$ cat config.mk
export PLATFORM = asap7
export DESIGN_NAME = uart_rx_buffered
export DESIGN_NICKNAME = d
export VERILOG_FILES = /design/src/rtl/uart_rx_buffered.sv
export SDC_FILE = /design/constraint.sdc
export NUM_CORES = 1
export LEC_CHECK = 0
export BUFFER_PORTS_ARGS = -buffer_cell BUFx2_ASAP7_75t_R
export CORE_MARGIN = 1
export CORE_UTILIZATION = 30
export CORNER = BC
export DETAILED_ROUTE_END_ITERATION = 6
export SYNTH_ARGS = -nofsm -noshare
export SYNTH_HDL_FRONTEND = slang
export SYNTH_SLANG_ARGS = --single-unit
$ cat constraint.sdc
# times in ps, capacitances in fF
create_clock -name clk -period 235 [get_ports clk]
set_input_delay 11.75 -clock clk [delete_from_list [all_inputs] [get_ports clk]]
set_output_delay 11.75 -clock clk [all_outputs]
set_load 2 [all_outputs]
$ cat src/rtl/uart_rx_buffered.sv
// Configurable UART receiver (5..9 data bits, optional parity, 1 or 2 stop bits)
// with glitch rejection, per-word parity/framing error tags and a first-word
// fall-through RX FIFO with sticky overrun detection.
module uart_rx_buffered #(
    parameter int unsigned BUS_CLK    = 10_000_000,
    parameter int unsigned BAUD       = 9_600,
    parameter int unsigned OVERSAMPLE = 8,
    parameter int unsigned DATA_BITS  = 8,
    parameter int unsigned PARITY     = 0,
    parameter int unsigned STOP_BITS  = 1,
    parameter int unsigned DEPTH      = 8
) (
    input  logic                         clk,
    input  logic                         rst_n,
    input  logic                         clk_en,
    input  logic                         rx,
    input  logic                         rd_en,
    output logic [DATA_BITS-1:0]         dout,
    output logic                         dout_perr,
    output logic                         dout_ferr,
    output logic                         empty,
    output logic                         full,
    output logic [$clog2(DEPTH+1)-1:0]   count,
    output logic                         busy,
    output logic                         recv,
    output logic                         overrun,
    input  logic                         overrun_clr
);

    localparam int unsigned AW    = $clog2(DEPTH);
    localparam int unsigned PW    = AW + 1;
    localparam int unsigned CNT_W = $clog2(DEPTH + 1);
    localparam int unsigned TW    = $clog2(OVERSAMPLE);
    localparam int unsigned EW    = DATA_BITS + 2;

    localparam logic [TW-1:0] HALF_LAST = TW'(OVERSAMPLE / 2 - 1);
    localparam logic [TW-1:0] FULL_LAST = TW'(OVERSAMPLE - 1);
    localparam logic [3:0]    DATA_LAST = 4'(DATA_BITS - 1);
    localparam logic [3:0]    STOP_LAST = 4'(STOP_BITS - 1);
    localparam logic          PAR_EXP   = (PARITY == 1);

    // Parameter sanity checks, resolved at elaboration
    if (BUS_CLK < BAUD * OVERSAMPLE) begin : g_chk_clk
        $error("BUS_CLK too slow for BAUD * OVERSAMPLE");
    end
    if ((OVERSAMPLE < 4) || (OVERSAMPLE % 2 != 0)) begin : g_chk_os
        $error("OVERSAMPLE must be even and >= 4");
    end
    if ((DATA_BITS < 5) || (DATA_BITS > 9)) begin : g_chk_db
        $error("DATA_BITS must be 5..9");
    end
    if ((PARITY > 2) || (STOP_BITS < 1) || (STOP_BITS > 2)) begin : g_chk_fmt
        $error("PARITY must be 0..2 and STOP_BITS 1..2");
    end
    if ((DEPTH < 2) || ((DEPTH & (DEPTH - 1)) != 0)) begin : g_chk_depth
        $error("DEPTH must be a power of 2 and >= 2");
    end

    typedef enum logic [2:0] {StIdle, StStart, StData, StParity, StStop} state_e;

    state_e               state_q, state_d;
    logic [TW-1:0]        tick_q, tick_d;
    logic [3:0]           bit_q, bit_d;
    logic [DATA_BITS-1:0] shift_q, shift_d;
    logic                 perr_q, perr_d;
    logic                 ferr_q, ferr_d;
    logic                 rx_meta, rx_sync;
    logic                 push_req;
    logic [EW-1:0]        push_entry;

    logic [EW-1:0]        mem [DEPTH];
    logic [PW-1:0]        wr_ptr_q, rd_ptr_q;
    logic [EW-1:0]        head;
    logic                 do_push, do_pop;
    logic                 overrun_q;

    // Two-flop synchroniser on the asynchronous line, preset to idle-high
    always_ff @(posedge clk or negedge rst_n) begin
        if (!rst_n) begin
            rx_meta <= 1'b1;
            rx_sync <= 1'b1;
        end else begin
            rx_meta <= rx;
            rx_sync <= rx_meta;
        end
    end

    // Receiver state and datapath registers
    always_ff @(posedge clk or negedge rst_n) begin
        if (!rst_n) begin
            state_q <= StIdle;
            tick_q  <= '0;
            bit_q   <= '0;
            shift_q <= '0;
            perr_q  <= 1'b0;
            ferr_q  <= 1'b0;
        end else begin
            state_q <= state_d;
            tick_q  <= tick_d;
            bit_q   <= bit_d;
            shift_q <= shift_d;
            perr_q  <= perr_d;
            ferr_q  <= ferr_d;
        end
    end

    // Receiver next-state: mid-bit sampling driven by the oversample tick
    always_comb begin
        state_d    = state_q;
        tick_d     = tick_q;
        bit_d      = bit_q;
        shift_d    = shift_q;
        perr_d     = perr_q;
        ferr_d     = ferr_q;
        push_req   = 1'b0;
        push_entry = '0;
        if (clk_en) begin
            unique case (state_q)
                StIdle: begin
                    if (!rx_sync) begin
                        state_d = StStart;
                        tick_d  = '0;
                    end
                end
                StStart: begin
                    if (tick_q == HALF_LAST) begin
                        tick_d = '0;
                        if (rx_sync) begin
                            // Start bit did not hold to mid-bit: treat as a glitch
                            state_d = StIdle;
                        end else begin
                            state_d = StData;
                            bit_d   = '0;
                            perr_d  = 1'b0;
                            ferr_d  = 1'b0;
                        end
                    end else begin
                        tick_d = tick_q + 1'b1;
                    end
                end
                StData: begin
                    if (tick_q == FULL_LAST) begin
                        tick_d  = '0;
                        shift_d = {rx_sync, shift_q[DATA_BITS-1:1]};
                        if (bit_q == DATA_LAST) begin
                            bit_d   = '0;
                            state_d = (PARITY != 0) ? StParity : StStop;
                        end else begin
                            bit_d = bit_q + 1'b1;
                        end
                    end else begin
                        tick_d = tick_q + 1'b1;
                    end
                end
                StParity: begin
                    if (tick_q == FULL_LAST) begin
                        tick_d  = '0;
                        perr_d  = ((^shift_q) ^ rx_sync) != PAR_EXP;
                        bit_d   = '0;
                        state_d = StStop;
                    end else begin
                        tick_d = tick_q + 1'b1;
                    end
                end
                StStop: begin
                    if (tick_q == FULL_LAST) begin
                        tick_d = '0;
                        ferr_d = ferr_q | ~rx_sync;
                        if (bit_q == STOP_LAST) begin
                            // Push without waiting out the stop bit so back-to-back frames work
                            push_req   = 1'b1;
                            push_entry = {perr_q, ferr_q | ~rx_sync, shift_q};
                            state_d    = StIdle;
                        end else begin
                            bit_d = bit_q + 1'b1;
                        end
                    end else begin
                        tick_d = tick_q + 1'b1;
                    end
                end
                default: state_d = StIdle;
            endcase
        end
    end

    assign busy = (state_q != StIdle);

    // FIFO status; a pop in the same cycle frees the slot for a push to a full FIFO
    assign empty   = (wr_ptr_q == rd_ptr_q);
    assign full    = (wr_ptr_q[AW] != rd_ptr_q[AW]) && (wr_ptr_q[AW-1:0] == rd_ptr_q[AW-1:0]);
    assign count   = CNT_W'(wr_ptr_q - rd_ptr_q);
    assign do_pop  = rd_en && !empty;
    assign do_push = push_req && (!full || do_pop);
    assign recv    = do_push;

    // FIFO pointers, flushed by reset
    always_ff @(posedge clk or negedge rst_n) begin
        if (!rst_n) begin
            wr_ptr_q <= '0;
            rd_ptr_q <= '0;
        end else begin
            if (do_push) wr_ptr_q <= wr_ptr_q + 1'b1;
            if (do_pop)  rd_ptr_q <= rd_ptr_q + 1'b1;
        end
    end

    // FIFO storage; contents are don't-care until written
    always_ff @(posedge clk) begin
        if (do_push) mem[wr_ptr_q[AW-1:0]] <= push_entry;
    end

    // Sticky overrun; a drop in the same cycle as a clear wins
    always_ff @(posedge clk or negedge rst_n) begin
        if (!rst_n) begin
            overrun_q <= 1'b0;
        end else if (push_req && full && !do_pop) begin
            overrun_q <= 1'b1;
        end else if (overrun_clr) begin
            overrun_q <= 1'b0;
        end
    end

    assign overrun = overrun_q;

    // Head outputs are forced to zero while empty so they are stable and reset-clean
    assign head      = mem[rd_ptr_q[AW-1:0]];
    assign dout      = empty ? '0 : head[DATA_BITS-1:0];
    assign dout_ferr = empty ? 1'b0 : head[EW-2];
    assign dout_perr = empty ? 1'b0 : head[EW-1];

endmodule
After elaboration in Yosys (flattened, before gate mapping) --
Memory sizes are Yosys's and may differ from the RTL's. Cells that the tools add are included.
Word-level totals: register bits 31, memories kept 1, memory bits (writable) 80
Memory list:
- mem | words 8, width 10, rd ports 1, clocked after Yosys merged registers in 0, write ports 1, RTL line 71 | logic [EW-1:0] mem [DEPTH];
Operators by class: multiplexer cells 42, add/subtract/negate cells 5, equal/unequal tests 19, bitwise logic cells 3, reductions and logical operators 25
Operator list (count):
- 10-bit two-way mux | 4
- 3-bit two-way mux | 10
- 4-bit two-way mux | 7
- 2-bit inequality test (second input constant) | 9
- 4-bit case mux with 4 select lines | 1
- 8-bit AND reduction | 2
- 3-bit case mux with 5 select lines | 1
- 1-bit two-way mux | 14
- 4-bit by 1-bit adder with 4-bit output (second input constant) | 3
- 5-bit AND reduction | 2
- 3-bit by 2-bit == test with 1-bit output (second input constant) | 3
- 3-bit case mux with 3 select lines | 1
- 8-bit two-way mux | 1
- 8-bit parity | 1
- 3-bit == test (second input constant) | 2
- 3-bit AND reduction | 2
- 2-bit nonzero test | 3
- 3-bit nonzero test | 2
- 1-bit logical AND | 5
- 4-bit by 3-bit == test with 1-bit output (second input constant) | 1
- 4-bit == test | 1
- 4-bit zero test | 1
- 1-bit case mux with 2 select lines | 2
- 4-bit nonzero test | 1
- 13 further kinds | 15

Longest topological paths before layout --
Gate-level depths: netlist (run 1).
depth in word-level cells 8, mapped depth 9, mapped depth without buffers 7

Worst setup path before layout (run 1) --
Ideal clock, no wire load.
path kind reg-to-reg, start point register rd_ptr_q[2], end point register rd_ptr_q[3], buffers on the path 1, slack 14.1 ps, cell stages (with the launch flop) 9, arrival 206.2 ps, path through DFFASRHQNx1 BUFx2 XNOR2x2 AND3x2 NAND2x2 INVx2 OR3x1 OR3x1 XOR2x2
Between the ends: longest elaborated chain between the ends 3, elaborated cells between the ends (all ways) 4, classes of those cells add/sub: 1; eq/ne: 1; reduce/logical: 2
RTL lines:
- start, declared | RTL line 72 | logic [PW-1:0] wr_ptr_q, rd_ptr_q;
- start signal, assigned | RTL line 203 | if (do_pop) rd_ptr_q <= rd_ptr_q + 1'b1;
- 4-bit == test | RTL line 189 | assign empty = (wr_ptr_q == rd_ptr_q);
- net empty | RTL line 21 | output logic empty,
- 1-bit zero test | RTL line 192 | assign do_pop = rd_en && !empty;
- 1-bit logical AND | RTL line 192
The timed path passes the listed nets, and every way through them passes these cells. A chain may end at the register's enable or synchronous reset.

Worst setup path in the final report (run 1) --
start point register rd_ptr_q[0], end point output dout[6]
Between the ends: longest elaborated chain between the ends 2, elaborated cells between the ends (all ways) 3, classes of those cells eq/ne: 1; mux: 1; memory: 1
RTL lines:
- memory read 8 x 10 bit / 4-bit == test (equally long branches)
- 8-bit two-way mux (*) | RTL line 227 | assign dout = empty ? '0 : head[DATA_BITS-1:0];
- end, declared | RTL line 18 | output logic [DATA_BITS-1:0] dout,
Every way passes the cells marked *; elsewhere a longest branch is shown, timed or not.

==> results of run 1 <==
kinds of logic (layout without fill, tap and decap cells):
family	after synthesis	count (layout)
xor gates and xnor gates	23	23
DFF	111	111
AOI/OAI and AO/OA	161	161
and+or+nand+nor	232	233
other	1	31
adders and majority gates	2	2
buffers and inverters	126	183
sequential cells by signal, indices dropped and copies added, names as in the netlist:
signal and cells:
overrun 1, shift_q 8, wr_ptr_q 4, mem 80, rd_ptr_q 4, tick_q 3
ferr_q 1, perr_q 1, state_q 3, rx_sync 1, rx_meta 1, bit_q 4
power by group through the flow:
stage / combinational [mW] / sequential, mW / clock [mW]
after floorplan: 0.953 / 0.838 / 0
after global placement: 1.17 / 0.845 / 0
after detailed placement: 1.17 / 0.846 / 0
after CTS: 1.31 / 0.809 / 0.443
after global routing: 1.38 / 0.814 / 0.464
final: 1.32 / 0.809 / 0.437
stage by stage:
step	setup WS (ps)	hold slack (ps)	std cells
after floorplan	14.1	-14.0	686
after global placement	8.57	12.9	820
after detailed placement	7.52	12.9	820
after CTS	-6.67	1.11	864
after global routing	-17.1	0.582	868
final	-10.4	3.17	868
worst min-delay path by stage:
stage | from | endpoint | slack (ps) | cells after the start
floorplan | rst_n | rx_meta$_DFF_PN1_ | -14 | 0
finish | rx | rx_meta$_DFF_PN1_ | 3 | 5
detailed placement | rx | rx_meta$_DFF_PN1_ | 13 | 1
global route | rx | rx_meta$_DFF_PN1_ | 0.6 | 5
CTS | rx | rx_meta$_DFF_PN1_ | 1 | 5
global placement | rx | rx_meta$_DFF_PN1_ | 13 | 1
cell usage after synthesis (5+ instances only):
cell type / instances / area [um^2]
BUFx2: 27 / 1.97
NAND3x1: 5 / 0.802
OA211x2: 41 / 4.78
OA21x2: 75 / 7.65
AO21x2: 10 / 1.02
AO21x1: 19 / 1.66
DFFASRHQNx1: 31 / 11.8
NAND2x1: 110 / 9.62
BUFx6f: 9 / 1.31
NOR2x1: 27 / 2.36
AND3x1: 24 / 2.10
AND2x2: 19 / 1.66
BUFx3: 11 / 0.962
OR3x1: 28 / 2.45
XNOR2x2: 17 / 2.73
INVx1: 77 / 3.37
OAI21x1: 6 / 0.700
DFFHQNx1: 80 / 23.3
worst reg2reg max path, stage by stage (launching register included):
cell         delay, ps
DFFASRHQNx1         60
XNOR2x2             31
AND3x4              23
NAND2x2             19
INVx2               11
OR3x1               24
OR3x1               25
XOR2x2              26
layer usage:
| layer | global-route usage [%] | part of all wire [%] | vias to the layer above |
|---|---|---|---|
| M7 | 0 | 0 | - |
| M6 | 0 | 0 | 0 |
| M5 | 1.04 | 0.99 | 0 |
| M4 | 1.47 | 6.7 | 12 |
| M3 | 10.9 | 47 | 218 |
| M2 | 15.1 | 46 | 3294 |
| M1 | - | - | 2281 |
timing repair:
action / in CTS / in global routing
hold buffers: 17 / 0
setup buffers: 9 / 4
endpoints found under the setup margin: 13 / 29
endpoints found under the hold margin: 41 / 0
pin swaps: 8 / 3
gates cloned: 3 / 1
resized for setup: 27 / 3
cell type report:
cell class | count | area, um^2
tie cells | 31 | 1.36
multi-input cells | 419 | 43.3
fillers | 1353 | 184
well taps | 124 | 3.62
clock inverters | 6 | 1.53
repair buffers | 88 | 8.60
inverters | 79 | 3.54
clock buffers | 10 | 1.15
flip-flops and latches | 111 | 35.1
==> flow_summary.toml, run 1 <==
[floorplan]
die_h_um = 18.9
io_pins = 25
rows = 62
core_area_um2 = 282
die_area_um2 = 357
die_width_um = 18.9
start_util_pct = 30.4

[setup_path]
cp.arrival_ps = 234
end_kind = "primary output"
crit_type = "reg -> out"
critPathSlowestCell = "DFFASRHQNx1"
r2r_start = "wr_ptr_q[1]$_DFFE_PN0P_"
cp-endpoint = "dout[6]"
r2r_cells = 7
cp-start-kind = "flip-flop"
crit_family = "buffers and inverters"
worstPathCellList = "BUFx6f, BUFx10, OA211x2, OR3x1, AND3x1, BUFx2"
crit_fanout = 31
worst-path-buf-inv = 3
crit_cells = 6
r2r-end = "rd_ptr_q[3]$_DFFE_PN0P_"
slowest_delay_ps = 46
reg2reg_slack_ps = 4
required_ps = 223
crit_start = "rd_ptr_q[0]$_DFFE_PN0P_"

[logic_synthesis]
synthXorXnorAreaFrac_pct = 4.34
syn_inst = 656
synth_compound_area_share_pct = 20.2
synth_comb_area_leader = "simple AND/OR/NAND/NOR gates"
synth.yosys.seq_area_share_pct = 40.9
synth-simple-area-share_pct = 24.9
yosysUniqueCellTypes = 41
synth-async-reset-ratio_pct = 27.9
ys_warn_count = 1
syn_avg_cell_area_um2 = 0.131
synth_fa_ha_area_share_pct = 0.476
syn_area_um2 = 85.7
ys_ff_latch = 111
synth-main-ff-cell = "DFFHQNx1"

[power]
pwr-share-clk_pct = 17.0
sw_frac_of_total_pct = 37.6
pwr-share-seq_pct = 31.5
power_mw = 2.57
leakage_nw = 64.9
switchingPower_mw = 0.966
powerDensity_mw_per_mm2 = 26100
internal_power_mw = 1.60
ir_drop_mv = 7.33
p_comb_share_pct = 51.4

[place]
post_dp_cell_area_um2 = 91.6
gp_congestion = 0.545
dp_hpwl_um = 1070
portBuffers = 24

[detailed_routing]
wl_per_cell_um = 1.97
drcViolationCount = 0
drtPass1Iterations = 2
wl_m4_um = 114
via_per_inst = 6.69
wl_um = 1710
m2Wirelength_um = 778
drtIter0Drc = 154
vias = 5805
drtAntennaViolNets = 0
m3_length_um = 798

[finish]
antenna_cells = 0
area_growth_pct = 14.6
nets = 747
layout_commonest_cell = "NAND2x1"
drive_gt1_share_pct = 37.9
final_cell_mix = "NAND2x1, DFFHQNx1, INVx1, OA21x2, OA211x2"
final_area_um2 = 98.2
final_core_util_pct = 34.8

[global_route]
grt_pass1_wl_um = 2650
grt_max_degree = 32
grt_pass1_vias = 5005
gr-usage-all-layers_pct = 5.84
grt_overflow_total = 0

[cts]
clk_pin_slew_worst_paths_ps = 26
cts_max_path_buffers = 2
clkSinkCount = 111
worstSkewPairLatency_ps = 52
cts_tree = "done"
h-tree-depth = 3
root_buffer = "BUFx4"
numCtsBuffers = 9

[sta]
finalHoldViolations = 0
worst_pin_slew_ps = 106
tns_ps = -64.6
rsz0062_at_grt = "true"
max_slew_margin_pct = 66.8
finalSetupViolCount = 12
skew_ps = 4.10
fmaxAchievable_mhz = 4080
fin_ws_ps = -10.4
finalCritPeriodShare_pct = 104
report.final.slew_viol_count = 0
period_minus_slack_ps = 245

[status]
violations = "setup timing"
status = "complete, but fails checks"

[hold_path]
hp-class = "in -> reg"

[run]
cap_violations = 0
Note: power is estimated with default switching activity, not from simulation.
==> inputs of run 2 (changes only) <==
Clock period 235 ps to 292 ps, I/O delays scaled along.
==> flow_summary.toml, run 2 (synthesis gave the netlist of run 1 again) <==
[setup_path]
r2r_start = "wr_ptr_q[3]$_DFFE_PN0P_"
crit_cells = 7
r2r-end = "mem[6][3]$_DFFE_PP_"
reg2reg_slack_ps = 31
cp.arrival_ps = 267
cp-endpoint = "count[3]"
r2r_cells = 5
worst-path-buf-inv = 3
end_kind = "primary output"
crit_top_cell = "FAx1"
crit_start = "rd_ptr_q[0]$_DFFE_PN0P_"
crit_fanout = 82
required_ps = 277
slowest_delay_ps = 57
critPathSlowestCell = "DFFASRHQNx1"
worstPathCellList = "BUFx16f, INVx1, AND2x2, FAx1, FAx1, XNOR2x2, BUFx2"
cp-start-kind = "flip-flop"
crit_family = "buffers and inverters"
crit_type = "reg -> out"

[floorplan]
start_util_pct = 30.4
die_width_um = 18.9
die_area_um2 = 357
core_area_um2 = 282
die_h_um = 18.9
rows = 62
io_pins = 25

[detailed_routing]
wl_um = 1650
drtIter0Drc = 117
drcViolationCount = 0
vias = 5659
m3_length_um = 775
drtPass1Iterations = 2
drtAntennaViolNets = 0
wl_per_cell_um = 1.97
wl_m4_um = 76
via_per_inst = 6.74
m2Wirelength_um = 773

[cts]
clkSinkCount = 111
root_buffer = "BUFx4"
worstSkewPairLatency_ps = 53
numCtsBuffers = 9
h-tree-depth = 3
clk_pin_slew_worst_paths_ps = 25
cts_tree = "done"
cts_max_path_buffers = 2

[finish]
final_cell_mix = "NAND2x1, DFFHQNx1, INVx1, OA21x2, OA211x2"
area_growth_pct = 11.1
drive_gt1_share_pct = 37.1
fillers = 1290
largest_reg_flops = 80
layout_commonest_cell = "NAND2x1"
antenna_cells = 0
nets = 718

[power]
powerDensity_mw_per_mm2 = 20500
ir_drop_mv = 6.19
leakage_nw = 61.1

[global_route]
grt_overflow_total = 0
gr-usage-all-layers_pct = 5.66
grt_pass1_vias = 4919
grt_pass1_wl_um = 2580
grt_max_degree = 83

[sta]
whs_ps = 3.48
rsz0062_at_grt = "false"
finalHoldViolations = 0
fmaxAchievable_mhz = 3550
finalCritPeriodShare_pct = 96.5
tns_ps = 0
report.final.slew_viol_count = 0
worst_pin_slew_ps = 109
finalSetupViolCount = 0
max_slew_margin_pct = 66.0
period_minus_slack_ps = 282
skew_ps = 4.59

[place]
gp_congestion = 0.534
portBuffers = 24
dp_hpwl_um = 1070

[status]
status = "completed"

[hold_path]
hp-class = "in -> reg"

[run]
cap_violations = 0
run 2: cell count changes in the layout (fill, tap and decap cells not counted), sizes merged:
cell / previous run / this run
NAND2: 112 / 111
BUF: 98 / 70
run 2: cell type report:
| type | instances | area, um^2 | area share [%] |
|---|---|---|---|
| multi-input cells | 418 | 43.8 | 46.0 |
| flip-flops and latches | 111 | 35.1 | 36.8 |
| repair buffers | 60 | 5.10 | 5.36 |
| well taps | 124 | 3.62 | 3.80 |
| inverters | 79 | 3.51 | 3.69 |
| clock inverters | 6 | 1.63 | 1.72 |
| tie cells | 31 | 1.36 | 1.42 |
| clock buffers | 10 | 1.15 | 1.21 |
run 2: power breakdown:
part | internal, mW | total, mW | leakage, nW | switching (mW)
Sequential | 0.614 | 0.663 | 13.5 | 0.0491
Clock | 0.124 | 0.357 | 1.62 | 0.233
Combinational | 0.456 | 0.931 | 46.0 | 0.474
Total | 1.19 | 1.95 | 61.1 | 0.756
run 2: routing by layer:
metal	global-route usage, %	vias up	share of wire (%)
M1	-	2224	-
M2	14.5	3233	47
M3	10.7	183	47
M4	1.28	19	4.6
M5	1.15	0	1.4
M6	0	0	0
M7	0	-	0
run 2: worst min path at each step:
stage	start	end	slack [ps]	depth (start not counted)
floorplan	rst_n	rx_meta$_DFF_PN1_	-11	0
global placement	rx	rx_meta$_DFF_PN1_	16	1
detailed placement	rx	rx_meta$_DFF_PN1_	16	1
CTS	rd_en	rd_ptr_q[0]$_DFFE_PN0P_	0.8	4
global route	rd_en	rd_ptr_q[0]$_DFFE_PN0P_	2	4
finish	rd_en	rd_ptr_q[0]$_DFFE_PN0P_	3	4
run 2: worst register-to-register path, delay by kind of cell (launching register included):
kind / cells / stage delay [ps]
DFF: 1 / 52
AOI/OAI and AO/OA: 1 / 22
xor gates and xnor gates: 1 / 34
buffers and inverters: 1 / 28
and+or+nand+nor: 2 / 119
run 2: timing repair:
action | 4_1_cts | 5_1_grt
resized for setup | 2 | 18
pin swaps | 0 | 2
setup buffers | 0 | 0
hold buffers | 16 | 0
setup endpoints to repair | 12 | 13
endpoints found under the hold margin | 41 | 0
cloned | 0 | 0
run 2: per-stage QoR:
stage	setup WS (ps)	instance area, um^2	power (mW)	util (%)	instances
2_1_floorplan	71.1	87.0	1.44	-	686
3_3_place_gp	34.6	90.1	1.59	31.9	807
3_5_place_dp	33.4	90.1	1.59	31.9	807
4_1_cts	0.660	94.1	1.94	33.4	839
5_1_grt	0.629	95.2	2.02	33.8	839
6_report	10.3	95.2	1.95	33.8	839
==> inputs of run 3 (changes only) <==
Clock period 292 ps to 240 ps, I/O delays scaled along.
==> flow_summary.toml, run 3 (synthesis gave the netlist of run 1 again) <==
[setup_path]
crit_fanout = 4
required_ps = 228
cp-start-kind = "flip-flop"
crit_type = "reg -> out"
end_kind = "primary output"
r2r_cells = 11
cp.arrival_ps = 242

[sta]
fmaxAchievable_mhz = 3930
finalCritPeriodShare_pct = 106
report.final.slew_viol_count = 0
finalHoldViolations = 0
rsz0062_at_grt = "true"
tns_ps = -642
skew_ps = 4.03
worst_pin_slew_ps = 102
fin_ws_ps = -14.3
max_slew_margin_pct = 68.0
period_minus_slack_ps = 254
finalSetupViolCount = 92

[detailed_routing]
drcViolationCount = 0
wl_per_cell_um = 2.16
vias = 6053
wl_um = 1900
drtAntennaViolNets = 0
drtIter0Drc = 97
via_per_inst = 6.86
drtPass1Iterations = 4

[finish]
antenna_cells = 0
layout_commonest_cell = "NAND2x1"
drive_gt1_share_pct = 39.9
final_cell_mix = "NAND2x1, DFFHQNx1, OA21x2, INVx1, OA211x2"
nets = 762
area_growth_pct = 17.6
largest_reg_flops = 80

[floorplan]
io_pins = 25
die_h_um = 18.9
die_width_um = 18.9
rows = 62
core_area_um2 = 282
start_util_pct = 30.4
die_area_um2 = 357

[run]
cap_violations = 0

[power]
ir_drop_mv = 5.51
power_mw = 2.61
powerDensity_mw_per_mm2 = 25900
leakage_nw = 68.7

[cts]
clk_pin_slew_worst_paths_ps = 25
root_buffer = "BUFx4"
numCtsBuffers = 9
clkSinkCount = 111
h-tree-depth = 3
worstSkewPairLatency_ps = 52
cts_tree = "done"
cts_max_path_buffers = 2

[hold_path]
hold_path_depth = 4
hp-class = "in -> reg"

[global_route]
grt_pass1_wl_um = 2710
grt_pass1_vias = 5131
gr-usage-all-layers_pct = 6.00
grt_max_degree = 31
grt_overflow_total = 0

[place]
dp_hpwl_um = 1080
gp_congestion = 0.525
portBuffers = 24

[status]
violations = "setup timing"
status = "complete, but fails checks"
-- run 3: cell count changes in the layout (fill, tap and decap cells not counted), moves of 5 or more --
cell	change
NAND2x2	-12
NAND3x2	+5
NAND2x1	+12
BUFx6f	+18
BUFx3	+25
BUFx2	-10
-- run 3: power breakdown --
| group | total, mW | leakage, nW | internal [mW] | switching [mW] |
|---|---|---|---|---|
| sequential | 0.791 | 13.5 | 0.747 | 0.0442 |
| clock | 0.395 | 1.35 | 0.120 | 0.275 |
| combinational | 1.42 | 53.9 | 0.754 | 0.666 |
| total | 2.61 | 68.7 | 1.62 | 0.986 |
-- run 3: worst paths after layout --
path / from / end / slack, ps
worst min-delay path: clk_en / ferr_q$_DFFE_PN0P_ / 4
worst max register to register: rd_ptr_q[0]$_DFFE_PN0P_ / mem[1][2]$_DFFE_PP_ / -14
worst max-delay path: rd_ptr_q[0]$_DFFE_PN0P_ / recv / -14
worst min register to register: rx_meta$_DFF_PN1_ / rx_sync$_DFF_PN1_ / 32
max in group asynchronous: rst_n / rd_ptr_q[1]$_DFFE_PN0P_ / 185
min in group asynchronous: rst_n / rx_sync$_DFF_PN1_ / 9
-- run 3: cell type report --
| cell class | instances | area (um^2) |
|---|---|---|
| tap | 124 | 3.62 |
| inverter | 79 | 3.59 |
| clock inverter | 7 | 1.18 |
| sequential | 111 | 35.1 |
| multi-input combinational | 421 | 44.5 |
| clock buffer | 9 | 0.919 |
| fill | 1306 | 181 |
| timing repair buffer | 101 | 10.5 |
| tie | 31 | 1.36 |
-- run 3: per-stage QoR --
stage          instances  hold WS, ps  instance area, um^2  utilization, %  setup WS (ps)
6_report             883         4.41                  101            35.7          -14.3
5_1_grt              883         1.47                  101            35.7          -22.0
4_1_cts              870         1.22                 97.5            34.6          -14.0
3_5_place_dp         821         13.1                 91.8            32.5           10.1
3_3_place_gp         821         13.1                 91.8            32.5           12.5
2_1_floorplan        686        -13.8                 87.0               -           19.1
-- run 3: layer usage --
layer | global-route usage, % | up-vias | routed length, um
M2 | 15.5 | 3452 | 831
M1 | - | 2312 | -
M6 | 0 | 0 | 0
M5 | 1.12 | 0 | 27
M3 | 11.2 | 266 | 887
M7 | 0 | - | 0
M4 | 1.49 | 23 | 158
-- run 3: what timing repair did --
| action | CTS | global route |
|---|---|---|
| hold endpoints to repair | 42 | 0 |
| hold buffers | 17 | 0 |
| cloned | 4 | 10 |
| gates resized for setup | 33 | 44 |
| setup buffers | 12 | 4 |
| pin swaps | 11 | 22 |
| setup endpoints to repair | 13 | 39 |
-- run 3: critical path, stage by stage (launching register included) --
cell	delay, ps
DFFASRHQNx1	46
BUFx3	18
BUFx6f	12
XNOR2x1	18
BUFx6f	16
INVx3	4
OR5x2	44
AND2x4	19
BUFx6f	12
